## config.mk

```make
export PLATFORM = asap7
export DESIGN_NAME = conv_window_gen
export DESIGN_NICKNAME = d
export VERILOG_FILES = /design/src/rtl/conv_window_gen.sv
export SDC_FILE = /design/constraint.sdc
export NUM_CORES = 1
export LEC_CHECK = 0
export ABC_AREA = 1
export BUFFER_PORTS_ARGS = -buffer_cell BUFx2_ASAP7_75t_R
export CAP_MARGIN = 15
export CORE_ASPECT_RATIO = 1.5
export CORE_MARGIN = 3
export CORE_UTILIZATION = 40
export CORNER = TC
export DETAILED_ROUTE_END_ITERATION = 10
export REMOVE_ABC_BUFFERS = 1
export SETUP_SLACK_MARGIN = 2.0
export SLEW_MARGIN = 20
export SYNTH_ARGS = -nofsm -noshare
export SYNTH_HDL_FRONTEND = slang
export SYNTH_SLANG_ARGS = --single-unit
export TNS_END_PERCENT = 20
```

## constraint.sdc

```tcl
# times in ps, capacitances in fF
create_clock -name clk -period 325 [get_ports clk]
set_input_delay 65 -clock clk [delete_from_list [all_inputs] [get_ports clk]]
set_output_delay 65 -clock clk [all_outputs]
set_load 10 [all_outputs]
```

## src/rtl/conv_window_gen.sv

```systemverilog
// Streaming 3x3 sliding-window generator: raster pixels in, row-major window out.
// Two circular line buffers hold the previous rows. Windows that would need padding are not emitted.
module conv_window_gen #(
  parameter int DATA_WIDTH = 8,
  parameter int IMG_WIDTH  = 28,
  parameter int IMG_HEIGHT = 28
) (
  input  logic                  clk,
  input  logic                  rst,
  input  logic                  en,
  input  logic [DATA_WIDTH-1:0] pix_in,
  input  logic                  pix_valid,
  output logic [DATA_WIDTH-1:0] win1,
  output logic [DATA_WIDTH-1:0] win2,
  output logic [DATA_WIDTH-1:0] win3,
  output logic [DATA_WIDTH-1:0] win4,
  output logic [DATA_WIDTH-1:0] win5,
  output logic [DATA_WIDTH-1:0] win6,
  output logic [DATA_WIDTH-1:0] win7,
  output logic [DATA_WIDTH-1:0] win8,
  output logic [DATA_WIDTH-1:0] win9,
  output logic                  win_valid,
  output logic                  frame_done
);

  localparam int CW = (IMG_WIDTH  > 1) ? $clog2(IMG_WIDTH)  : 1;
  localparam int RW = (IMG_HEIGHT > 1) ? $clog2(IMG_HEIGHT) : 1;
  localparam logic [CW-1:0] COL_LAST = CW'(IMG_WIDTH - 1);
  localparam logic [RW-1:0] ROW_LAST = RW'(IMG_HEIGHT - 1);
  localparam logic [CW-1:0] COL_TWO  = CW'(2);
  localparam logic [RW-1:0] ROW_TWO  = RW'(2);

  logic [DATA_WIDTH-1:0] lb0 [IMG_WIDTH];
  logic [DATA_WIDTH-1:0] lb1 [IMG_WIDTH];
  logic [CW-1:0]         col;
  logic [RW-1:0]         row;
  logic                  accept;
  logic [DATA_WIDTH-1:0] top;
  logic [DATA_WIDTH-1:0] mid;

  assign accept = en & pix_valid;
  assign top    = lb1[col];
  assign mid    = lb0[col];

  // Line buffers carry no reset; stale contents are never exposed because
  // win_valid is held low for the first two rows of each frame.
  always_ff @(posedge clk) begin
    if (accept) begin
      lb1[col] <= lb0[col];
      lb0[col] <= pix_in;
    end
  end

  always_ff @(posedge clk or posedge rst) begin
    if (rst) begin
      col        <= '0;
      row        <= '0;
      win1       <= '0;
      win2       <= '0;
      win3       <= '0;
      win4       <= '0;
      win5       <= '0;
      win6       <= '0;
      win7       <= '0;
      win8       <= '0;
      win9       <= '0;
      win_valid  <= 1'b0;
      frame_done <= 1'b0;
    end else begin
      win_valid  <= accept && (row >= ROW_TWO) && (col >= COL_TWO);
      frame_done <= accept && (row == ROW_LAST) && (col == COL_LAST);
      if (accept) begin
        win1 <= win2;
        win2 <= win3;
        win3 <= top;
        win4 <= win5;
        win5 <= win6;
        win6 <= mid;
        win7 <= win8;
        win8 <= win9;
        win9 <= pix_in;
        if (col == COL_LAST) begin
          col <= '0;
          row <= (row == ROW_LAST) ? '0 : row + 1'b1;
        end else begin
          col <= col + 1'b1;
        end
      end
    end
  end

endmodule
```

==> summary.md, run 1 <==
| Metric | Value |
|---|---|
| DP Cell Count | 3059 |
| Clk Tree Root Cell | BUFx8 |
| Sequential area share after synthesis | 0.449 |
| Power density cells | 26800 nW/µm² |
| Largest net degree at the start of global routing | 53 |
| CTS Sinks | 532 |
| Dpl cell area | 384 µm² |
| CP delay by family, top | buffers and inverters |
| Post-synth top flop | DFFHQNx1 |
| Synth warn | 1 |
| Slew HR | 0.532 |
| DRC Markers | 0 |
| Final Hold Vio Count | 0 |
| Yosys top cell area share | 0.361 |
| Final setup margin | -20.3 ps |
| Final setup skew | 13.5 ps |
| Grt ovf | 0 |
| GPL Wtd Cong | 0.585 |
| Routed Antenna Nets | 0 |
| Unrepaired setup endpoints after global routing | yes |
| Die area | 1310 µm² |
| Final setup fails | 206 |
| # rows | 135 |
| Iteration-0 DRC Markers | 399 |
| Worst path most repeated cell | BUFx6f |
| NetSw | 0.00451 W |
| Clk pwr share | 0.122 |
| Hold Path Class | input port to async pin |
| GRT Resource Usage Total | 0.0776 |
| Post-route insts no fill | 3142 |
| Worst path bufs/invs | 5 |
| Synth async-reset ratio | 0.158 |
| CP max FO | 18 |
| Setup TNS | -1783 ps |
| Routed length on M2 | 3.15 mm |
| DRT Wirelength | 8.70 mm |
| Startpoint Class | flip-flop |
| Status | finished, violations left |
| Yosys cell types | 36 |
| Sequential Power Share | 0.349 |
| Max Clock Freq | 2900 MHz |
| Most frequent cells after synthesis | DFFHQNx1, AO21x1, AOI21x1 |
| Switching Share | 0.417 |
| Most area-hungry cell type in the Yosys netlist | DFFHQNx1 |
| Violated checks | negative setup slack |
| Cts bufs inserted | 26 |
| Final Power | 0.0108 W |
| DR vias/cell | 7.46 |
| 1st-pass router iterations | 4 |
| DPL Wire Length | 6.35 mm |
| Detailed-route via count | 23400 |
| CP Class | flip-flop to flip-flop |
| First-pass GRT wire length | 13.0 mm |
| Min Tclk post-route | 345 ps |
| XOR/XNOR share of the synthesized area | 0.00133 |
| Core area | 894 µm² |
| Clock buffer depth | 3 |
| Max-slew violation count | 0 |
| Largest regs | lb0 (224), lb1 (224) |
| CP max-delay cell | DFFASRHQNx1 |
| Nets | 2866 |
| Post-Syn Instances | 2636 |
| Worst-Margin Slew | 150 ps |
| Die width | 30.6 µm |
| Most numerous cell in the Yosys netlist | DFFHQNx1 |
| Largest family of logic cells by synthesized area | compound AO/OA/AOI/OAI gates |
| CP required | 402 ps |
| Period utilisation layout | 1.06 |
| Share of cells above drive strength 1 | 0.244 |
| Max IR drop VDD | 0.00860 V |
| Crit path depth | 11 |
| Routed wl M4 | 476 µm |
| N_diodes | 0 |
| CTS clk-pin slew, worst paths | 19 ps |
| CP cell instances | BUFx6f -> INVx5 -> NAND2x2 -> BUFx6f -> BUFx6f -> BUFx6f -> OAI22x1 -> OAI21x1 -> AOI21x1 -> NOR2x1 -> OAI21x1 |
| Vias in the first global route | 21900 |
| Arrival time at the worst endpoint | 422 ps |
| Leak Pwr | 351 nW |
| Initial Utilization | 0.405 |
| Largest cells by area after synthesis | DFFHQNx1, AOI21x1, DFFASRHQNx1, AO21x1, NOR2x1 |
| P&R area growth vs syn | 11.5% |
| Synthesis-stage register bit count | 532 |
| Max Cap Viol | 0 |
| Drt wl/cell | 2.77 µm |
| CTS tree | built |
| FF-to-FF path depth | 11 |
| Post-synthesis compound-gate area fraction | 0.274 |
| Adder-cell share of the synthesized area | 0 |
| Worst path max stage delay | 67 ps |
| CP endpoint kind | flip-flop |
| Buffers on Ports | 85 |
| Routed M3 length | 4.93 mm |
| Mapped cell area | 362 µm² |
| P_int | 0.00630 W |
| Chip height | 42.8 µm |
| Mean Syn Cell Area | 0.137 µm² |
| Final instance area | 404 µm² |
| Worst skew pair latency | 103 ps |
| H-tree depth | 1 |
| Simple-Gate Fraction of Synth Area | 0.199 |
| Pre-CTS setup slack | -29.8 ps |
| Num ports | 86 |
| Comb pwr share | 0.529 |
==> metal layers <==
layer / share of wire / track usage
M6: 0 / 0
M5: 0.016 / 0.0106
M7: 0 / 0
M4: 0.055 / 0.00978
M3: 0.57 / 0.188
M2: 0.36 / 0.160
==> power by group through the flow <==
stage | Combinational [W] | Sequential (W) | Clock (W)
global placement | 0.00514 | 0.00385 | 0
finish | 0.00572 | 0.00378 | 0.00132
detailed placement | 0.00517 | 0.00386 | 0
floorplan | 0.00393 | 0.00396 | 0
CTS | 0.00566 | 0.00378 | 0.00133
global route | 0.00594 | 0.00381 | 0.00138
==> cells in the final DEF (no fill, tap or decap), drive strengths merged <==
cell type,n
OAI22,133
NAND3,40
XOR2,3
OA211,1
DFFHQN,448
OR3,2
TIEHI,84
INV,237
OAI21,165
AOI211,5
AND3,84
OR5,1
DFFASRHQN,84
AND2,269
OA21,17
AO21,286
AOI21,274
AND4,1
NAND2,95
NOR3,8
AOI22,1
AOI221,3
BUF,353
NOR2,270
OR2,8
==> through the flow <==
stage | hold slack (ps) | utilization
6_report | 14.4 | 0.452
5_1_grt | 10.6 | 0.452
4_1_cts | 8.41 | 0.450
2_1_floorplan | 63.4 | -
3_3_place_gp | 64.9 | 0.430
3_5_place_dp | 65.1 | 0.430
==> cell families after synthesis <==
logic type | after synthesis
AO/OA/AOI/OAI | 885
buffers and inverters | 438
XOR/XNOR | 3
AND/OR/NAND/NOR | 777
other | 1
flip-flops | 532
==> cell type report <==
type | instances | area, µm²
fillers | 4240 | 490
multi-input cells | 1666 | 173
tie cells | 84 | 3.67
inverters | 229 | 10.6
flip-flops and latches | 532 | 162
repair buffers | 315 | 35.7
clock inverters | 8 | 0.598
clock buffers | 38 | 9.96
well taps | 270 | 7.87
==> worst reg2reg max path, delay by kind of cell, from the launching register on <==
family / cells / stage delay (ps)
buffers and inverters: 5 / 116
AOI/OAI and AO/OA: 4 / 93
DFF: 1 / 67
and+or+nand+nor: 2 / 44
==> timing repair <==
action / CTS / global route
setup endpoints to repair: 330 / 256
pin swaps: 42 / 13
hold endpoints to repair: 34 / 0
setup buffers: 14 / 4
gates cloned: 15 / 2
gates resized for setup: 108 / 14
hold buffers: 2 / 0
==> path summary, 6_finish.rpt <==
kind | start | endpoint | slack [ps]
max reg2reg | col[0]$_DFFE_PP0P_ | win3[1]$_DFFE_PP0P_ | -20
max | col[0]$_DFFE_PP0P_ | win3[1]$_DFFE_PP0P_ | -20
min | rst | win4[2]$_DFFE_PP0P_ | 14
max in group asynchronous | rst | win8[2]$_DFFE_PP0P_ | 214
min reg2reg | lb1[24][6]$_DFFE_PP_ | lb1[24][6]$_DFFE_PP_ | 65
min in group clk | pix_in[5] | lb0[8][5]$_DFFE_PP_ | 16
Note: power is estimated with default switching activity, not from simulation.
==> run 2, diff against run 1 <==
- CORE_UTILIZATION: 40 -> 55
- PLACE_DENSITY: default -> 0.74
- TNS_END_PERCENT: 20 -> 30
- clock period: 325 -> 350 ps (I/O delays scaled with it)
==> summary.md, run 2 (synthesis gave the netlist of run 1 again) <==
| Metric | Value |
|---|---|
| Die area | 1010 µm² (-23%) |
| # rows | 115 (-15%) |
| Largest net degree at the start of global routing | 68 (+28%) |
| H-tree depth | 1 (unchanged) |
| Power density cells | 24500 nW/µm² (-8.4%) |
| Startpoint Class | flip-flop |
| DRT Wirelength | 7.90 mm (-9.2%) |
| Period utilisation layout | 1.03 (-0.0302) |
| 1st-pass router iterations | 4 (unchanged) |
| Routed M3 length | 4.39 mm (-11%) |
| CP max FO | 6 (-12) |
| Routed length on M2 | 2.78 mm (-12%) |
| Worst skew pair latency | 102 ps (about the same) |
| Cts bufs inserted | 26 (unchanged) |
| Leak Pwr | 331 nW (-5.8%) |
| Die width | 26.9 µm (-12%) |
| Min Tclk post-route | 361 ps (+16.0 ps) |
| Grt ovf | 0 (unchanged) |
| Arrival time at the worst endpoint | 441 ps (+19 ps) |
| Max-slew violation count | 0 (unchanged) |
| Dpl cell area | 376 µm² (-2.0%) |
| Final setup fails | 63 (-69%) |
| CP Class | flip-flop to flip-flop |
| CTS tree | built |
| Final setup margin | -11.3 ps (+9.01 ps) |
| Largest regs | lb0 (224), lb1 (224) |
| Buffers on Ports | 85 (unchanged) |
| Clock buffer depth | 3 (unchanged) |
| Share of cells above drive strength 1 | 0.223 (-0.0207) |
| CTS clk-pin slew, worst paths | 20 ps (about the same) |
| Origin of the critical flop-to-flop path | col[1]$_DFFE_PP0P_ |
| Num ports | 86 (unchanged) |
| Hold Path Class | input port to flip-flop |
| Detailed-route via count | 23200 (-1.2%) |
| Hold depth | 2 |
| Drt wl/cell | 2.60 µm (-6.2%) |
| Worst-Margin Slew | 229 ps (+78.8 ps) |
| Setup TNS | -204 ps (+1580 ps) |
| P&R area growth vs syn | 8.38% |
| Clk pwr share | 0.125 (+0.003) |
| DPL Wire Length | 5.64 mm (-11%) |
| Switching Share | 0.421 (+0.00382) |
| Iteration-0 DRC Markers | 473 (+19%) |
| FF-to-FF path depth | 12 (+1) |
| Routed Antenna Nets | 0 (unchanged) |
| Unrepaired setup endpoints after global routing | yes |
| N_diodes | 0 (unchanged) |
| CP required | 430 ps (+28 ps) |
| Max Clock Freq | 2770 MHz (-4.4%) |
| Core area | 649 µm² (-27%) |
| Min-delay src | pix_in[5] |
| Violated checks | negative setup slack |
| First-pass GRT wire length | 12.0 mm (-7.9%) |
| Max Used Layer | M5 |
| Commonest non-fill, non-tap cells in the layout | DFFHQNx1, AO21x1, AOI21x1 |
| GRT Resource Usage Total | 0.0907 (+0.0131) |
| Final setup skew | 14.2 ps (+0.641 ps) |
| NetSw | 0.00405 W (-10%) |
| CP endpoint kind | flip-flop |
| DR vias/cell | 7.62 (+2.1%) |
| DRC Markers | 0 (unchanged) |
| Status | finished, violations left |
| Slew HR | 0.286 (-0.246) |
| Max Cap Viol | 0 (unchanged) |
| Clk Tree Root Cell | BUFx8 |
| Sequential Power Share | 0.365 (+0.016) |
| Max IR drop VDD | 0.00942 V (+9.6%) |
| Final instance area | 392 µm² (-2.8%) |
| Comb pwr share | 0.511 (-0.018) |
| Chip height | 37.4 µm (-13%) |
| Nets | 2806 (-2.1%) |
| Final Hold Vio Count | 0 (unchanged) |
| GPL Wtd Cong | 0.583 (-0.36%) |
| Routed wl M4 | 555 µm (+17%) |
| CTS Sinks | 532 (unchanged) |
| Critical R2R Capture | lb1[3][1]$_DFFE_PP_ |
| Vias in the first global route | 21400 (-2.2%) |
| Commonest non-fill, non-tap cell in the layout | DFFHQNx1 |
| Hold Path Sink | lb0[2][5]$_DFFE_PP_ |
| Initial Utilization | 0.558 (+0.153) |
| R2R Setup Slk | -11 ps (+9 ps) |
| P_int | 0.00557 W (-12%) |
run 2: cell count changes in the layout (fill, tap and decap cells not counted), sizes merged:
cell / change
INV: -5
AND2: -1
CKINVDC: +1
BUF: -56
run 2: worst max-delay path by stage:
stage / from / end / slack [ps] / cells after the start
2_1_floorplan: col[1]$_DFFE_PP0P_ / lb1[18][0]$_DFFE_PP_ / -887 / 7
3_3_place_gp: col[1]$_DFFE_PP0P_ / lb1[6][7]$_DFFE_PP_ / 1 / 10
3_5_place_dp: col[1]$_DFFE_PP0P_ / lb1[7][7]$_DFFE_PP_ / -4 / 10
4_1_cts: col[1]$_DFFE_PP0P_ / win6[1]$_DFFE_PP0P_ / 1 / 10
5_1_grt: col[1]$_DFFE_PP0P_ / lb1[3][1]$_DFFE_PP_ / -16 / 12
6_report: col[1]$_DFFE_PP0P_ / lb1[3][1]$_DFFE_PP_ / -11 / 12
run 2: area by class of cell:
class / instances / area [µm²]
sequential: 532 / 162
multi-input combinational: 1665 / 172
inverter: 229 / 10.4
fill: 3214 / 257
clock buffer: 42 / 10.1
timing repair buffer: 255 / 26.1
tie: 84 / 3.67
tap: 230 / 6.71
clock inverter: 3 / 0.510
timing repair inverter: 1 / 0.0583
run 2: per-stage QoR:
step | worst slack [ps] | total power (W) | utilization | hold WS (ps) | std cells
5_1_grt | -15.8 | 0.00990 | 0.604 | 14.3 | 3041
3_3_place_gp | 0.976 | 0.00820 | 0.580 | 64.7 | 2965
2_1_floorplan | -887 | 0.00741 | - | 63.4 | 2510
6_report | -11.3 | 0.00962 | 0.604 | 20.1 | 3041
3_5_place_dp | -4.16 | 0.00825 | 0.580 | 64.9 | 2965
4_1_cts | 1.16 | 0.00943 | 0.597 | 15.9 | 3013
run 2: layer usage:
layer,global-route usage,vias to the layer above
M7,0,-
M6,0,0
M5,0.0167,0
M4,0.0111,104
M3,0.215,1023
M2,0.189,13200
M1,-,8886
run 2: timing repair:
item / CTS / global route
resized for setup: 10 / 46
cloned: 1 / 5
hold buffers: 2 / 0
setup buffers: 0 / 23
hold endpoints to repair: 24 / 0
endpoints found under the setup margin: 164 / 205
pin swaps: 2 / 21
run 2: power groups by stage:
stage / clock, W / sequential (W) / combinational [W]
after global placement: 0 / 0.00357 / 0.00463
final: 0.00120 / 0.00351 / 0.00491
after floorplan: 0 / 0.00370 / 0.00371
after detailed placement: 0 / 0.00358 / 0.00467
after global routing: 0.00125 / 0.00354 / 0.00510
after CTS: 0.00121 / 0.00352 / 0.00471
run 2: worst max-delay path, cell delays in order, from the launching register on:
cell         delay [ps]
DFFASRHQNx1          75
BUFx6f               32
NOR2x2               27
BUFx6f               27
INVx6                 9
BUFx6f               18
OAI22x1              14
OAI21x1              15
AOI21x1              19
OAI21x1              15
BUFx6f               23
BUFx10               34
AOI21x1              14
==> run 3, diff against run 2 <==
--- a/config.mk
+++ b/config.mk
@@ -14,4 +14,5 @@
 export CORNER = TC
 export DETAILED_ROUTE_END_ITERATION = 10
+export GPL_ROUTABILITY_DRIVEN = 0
 export PLACE_DENSITY = 0.74
 export REMOVE_ABC_BUFFERS = 1
==> constraint.sdc (replaced) <==
# times in ps, capacitances in fF
create_clock -name clk -period 350 [get_ports clk]
set_input_delay 87.5 -clock clk [delete_from_list [all_inputs] [get_ports clk]]
set_output_delay 87.5 -clock clk [all_outputs]
set_load 10 [all_outputs]
==> summary.md, run 3 (synthesis gave the netlist of run 1 again) <==
| Metric | Value |
|---|---|
| DPL Wire Length | 5.66 mm (+0.39%) |
| Drt wl/cell | 2.56 µm (-1.5%) |
| Period utilisation layout | 1.02 (-0.00829) |
| Final Hold Vio Count | 0 (unchanged) |
| Critical Path Sink | win3[2]$_DFFE_PP0P_ |
| Nets | 2792 (-0.50%) |
| Largest net degree at the start of global routing | 76 (+12%) |
| DRT Wirelength | 7.75 mm (-1.9%) |
| Clock buffer depth | 3 (unchanged) |
| Power density cells | 24500 nW/µm² (-0.11%) |
| Final core utilization | 0.602 (-0.00258) |
| Hold Path Class | input port to async pin |
| N_diodes | 0 (unchanged) |
| R2R Setup Slk | -8 ps (+3 ps) |
| Max Cap Viol | 0 (unchanged) |
| Post-route insts no fill | 3029 (-0.39%) |
| P&R area growth vs syn | 7.91% |
| Routed Antenna Nets | 0 (unchanged) |
| Die area | 1010 µm² (unchanged) |
| Min Tclk post-route | 358 ps (-2.90 ps) |
| Iteration-0 DRC Markers | 425 (-10%) |
| Leak Pwr | 329 nW (-0.54%) |
| CTS clk-pin slew, worst paths | 21 ps (+2 ps) |
| Arrival time at the worst endpoint | 431 ps (-10 ps) |
| Initial Utilization | 0.558 (unchanged) |
| CTS tree | built |
| Grt ovf | 0 (unchanged) |
| First-pass GRT wire length | 11.8 mm (-1.2%) |
| # rows | 115 (unchanged) |
| Max Clock Freq | 2790 MHz (+0.81%) |
| Num ports | 86 (unchanged) |
| CP endpoint kind | flip-flop |
| Final setup margin | -8.44 ps (+2.90 ps) |
| # fillers | 3199 (-0.47%) |
| Commonest non-fill, non-tap cell in the layout | DFFHQNx1 |
| Origin of the critical flop-to-flop path | col[0]$_DFFE_PP0P_ |
| Unrepaired setup endpoints after global routing | yes |
| Violated checks | negative setup slack |
| Share of cells above drive strength 1 | 0.216 (-0.00690) |
| CTS Sinks | 532 (unchanged) |
| Critical R2R Capture | win3[2]$_DFFE_PP0P_ |
| DR vias/cell | 7.60 (-0.24%) |
| Final setup fails | 10 (-84%) |
| Worst skew pair latency | 100 ps (-2 ps) |
| Final setup skew | 12.6 ps (-1.57 ps) |
| Setup TNS | -40.8 ps (+163 ps) |
| Die width | 26.9 µm (unchanged) |
| CP Class | flip-flop to flip-flop |
| GRT Resource Usage Total | 0.0894 (-0.00122) |
| Max IR drop VDD | 0.0113 V (+20%) |
| Status | finished, violations left |
| CP cell instances | BUFx6f -> INVx3 -> NAND2x2 -> BUFx6f -> BUFx24 -> OAI22x1 -> OAI21x1 -> AOI21x1 -> NOR2x1 -> OAI21x1 |
| Cts bufs inserted | 26 (unchanged) |
| Slew HR | 0.439 (+0.153) |
| Buffers on Ports | 85 (unchanged) |
| Largest regs | lb0 (224), lb1 (224) |
| Commonest non-fill, non-tap cells in the layout | DFFHQNx1, AO21x1, AOI21x1 |
| CP max-delay cell | DFFASRHQNx1 |
| DRC Markers | 0 (unchanged) |
| Chip height | 37.4 µm (unchanged) |
| Core area | 649 µm² (unchanged) |
| FF-to-FF path depth | 10 (-2) |
| CP max FO | 50 (+44) |
| H-tree depth | 1 (unchanged) |
| Clk Tree Root Cell | BUFx8 |
| 1st-pass router iterations | 6 (+2) |
| Startpoint Class | flip-flop |
| Worst-Margin Slew | 180 ps (-49.0 ps) |
| Crit path launch | col[0]$_DFFE_PP0P_ |
| Vias in the first global route | 21200 (-0.82%) |
| CP required | 423 ps (-8 ps) |
| Worst path max stage delay | 66 ps (-8 ps) |
| DP Cell Count | 2979 (+0.47%) |
| Detailed-route via count | 23000 (-0.63%) |
| Max-slew violation count | 0 (unchanged) |
==> run 3: layout make-up <==
cell class | instances | area (µm²) | area share
multi-input cells | 1665 | 172 | 0.440
well taps | 230 | 6.71 | 0.0172
flip-flops and latches | 532 | 162 | 0.416
inverters | 229 | 10.3 | 0.0264
repair buffers | 242 | 24.1 | 0.0616
tie cells | 84 | 3.67 | 0.00941
clock inverters | 8 | 0.656 | 0.00168
clock buffers | 39 | 10.8 | 0.0277
==> run 3: repair_timing <==
| item | in CTS | in global routing |
|---|---|---|
| setup buffers | 0 | 1 |
| endpoints found under the hold margin | 0 | 1 |
| gates resized for setup | 0 | 1 |
| endpoints found under the setup margin | 0 | 37 |
| hold buffers | 0 | 1 |
==> run 3: how the worst min path moves through the flow <==
stage / end / startpoint / slack [ps] / cells past startpoint
2_1_floorplan: lb0[17][5]$_DFFE_PP_ / lb0[17][5]$_DFFE_PP_ / 63 / 2
3_3_place_gp: lb1[25][7]$_DFFE_PP_ / lb1[25][7]$_DFFE_PP_ / 65 / 2
3_5_place_dp: lb0[24][7]$_DFFE_PP_ / lb0[24][7]$_DFFE_PP_ / 65 / 2
4_1_cts: win4[6]$_DFFE_PP0P_ / rst / 2 / 2
5_1_grt: win4[6]$_DFFE_PP0P_ / rst / 18 / 3
6_report: win4[6]$_DFFE_PP0P_ / rst / 19 / 3
==> run 3: worst max-delay path: cells and delay by family (launching register included) <==
| kind | cells | cell delay [ps] |
|---|---|---|
| AND/OR/NAND/NOR | 2 | 40 |
| buffers and inverters | 4 | 100 |
| flip-flops | 1 | 66 |
| AO/OA/AOI/OAI | 4 | 86 |
==> run 3: metal layers <==
metal	routed length, µm	GRT usage	up-vias
M5	151	0.0147	0
M7	0	0	-
M4	546	0.00924	98
M2	2730	0.189	13000
M3	4310	0.212	1046
M6	0	0	0
M1	-	-	8860
==> run 3: power breakdown <==
group,total [W],internal [W],switching (W)
sequential,0.00351,0.00303,0.000477
combinational,0.00478,0.00184,0.00294
clock,0.00128,0.000663,0.000615
total,0.00956,0.00553,0.00404
==> run 3: metrics by stage <==
stage	total power, W	instance area [µm²]	hold WS [ps]	setup WS, ps
floorplan	0.00741	348	63.4	-887
global placement	0.00827	379	64.7	11.4
detailed placement	0.00832	379	65.2	9.28
CTS	0.00956	390	2.05	9.82
global route	0.00984	390	17.7	0.0524
finish	0.00956	390	19.4	-8.44
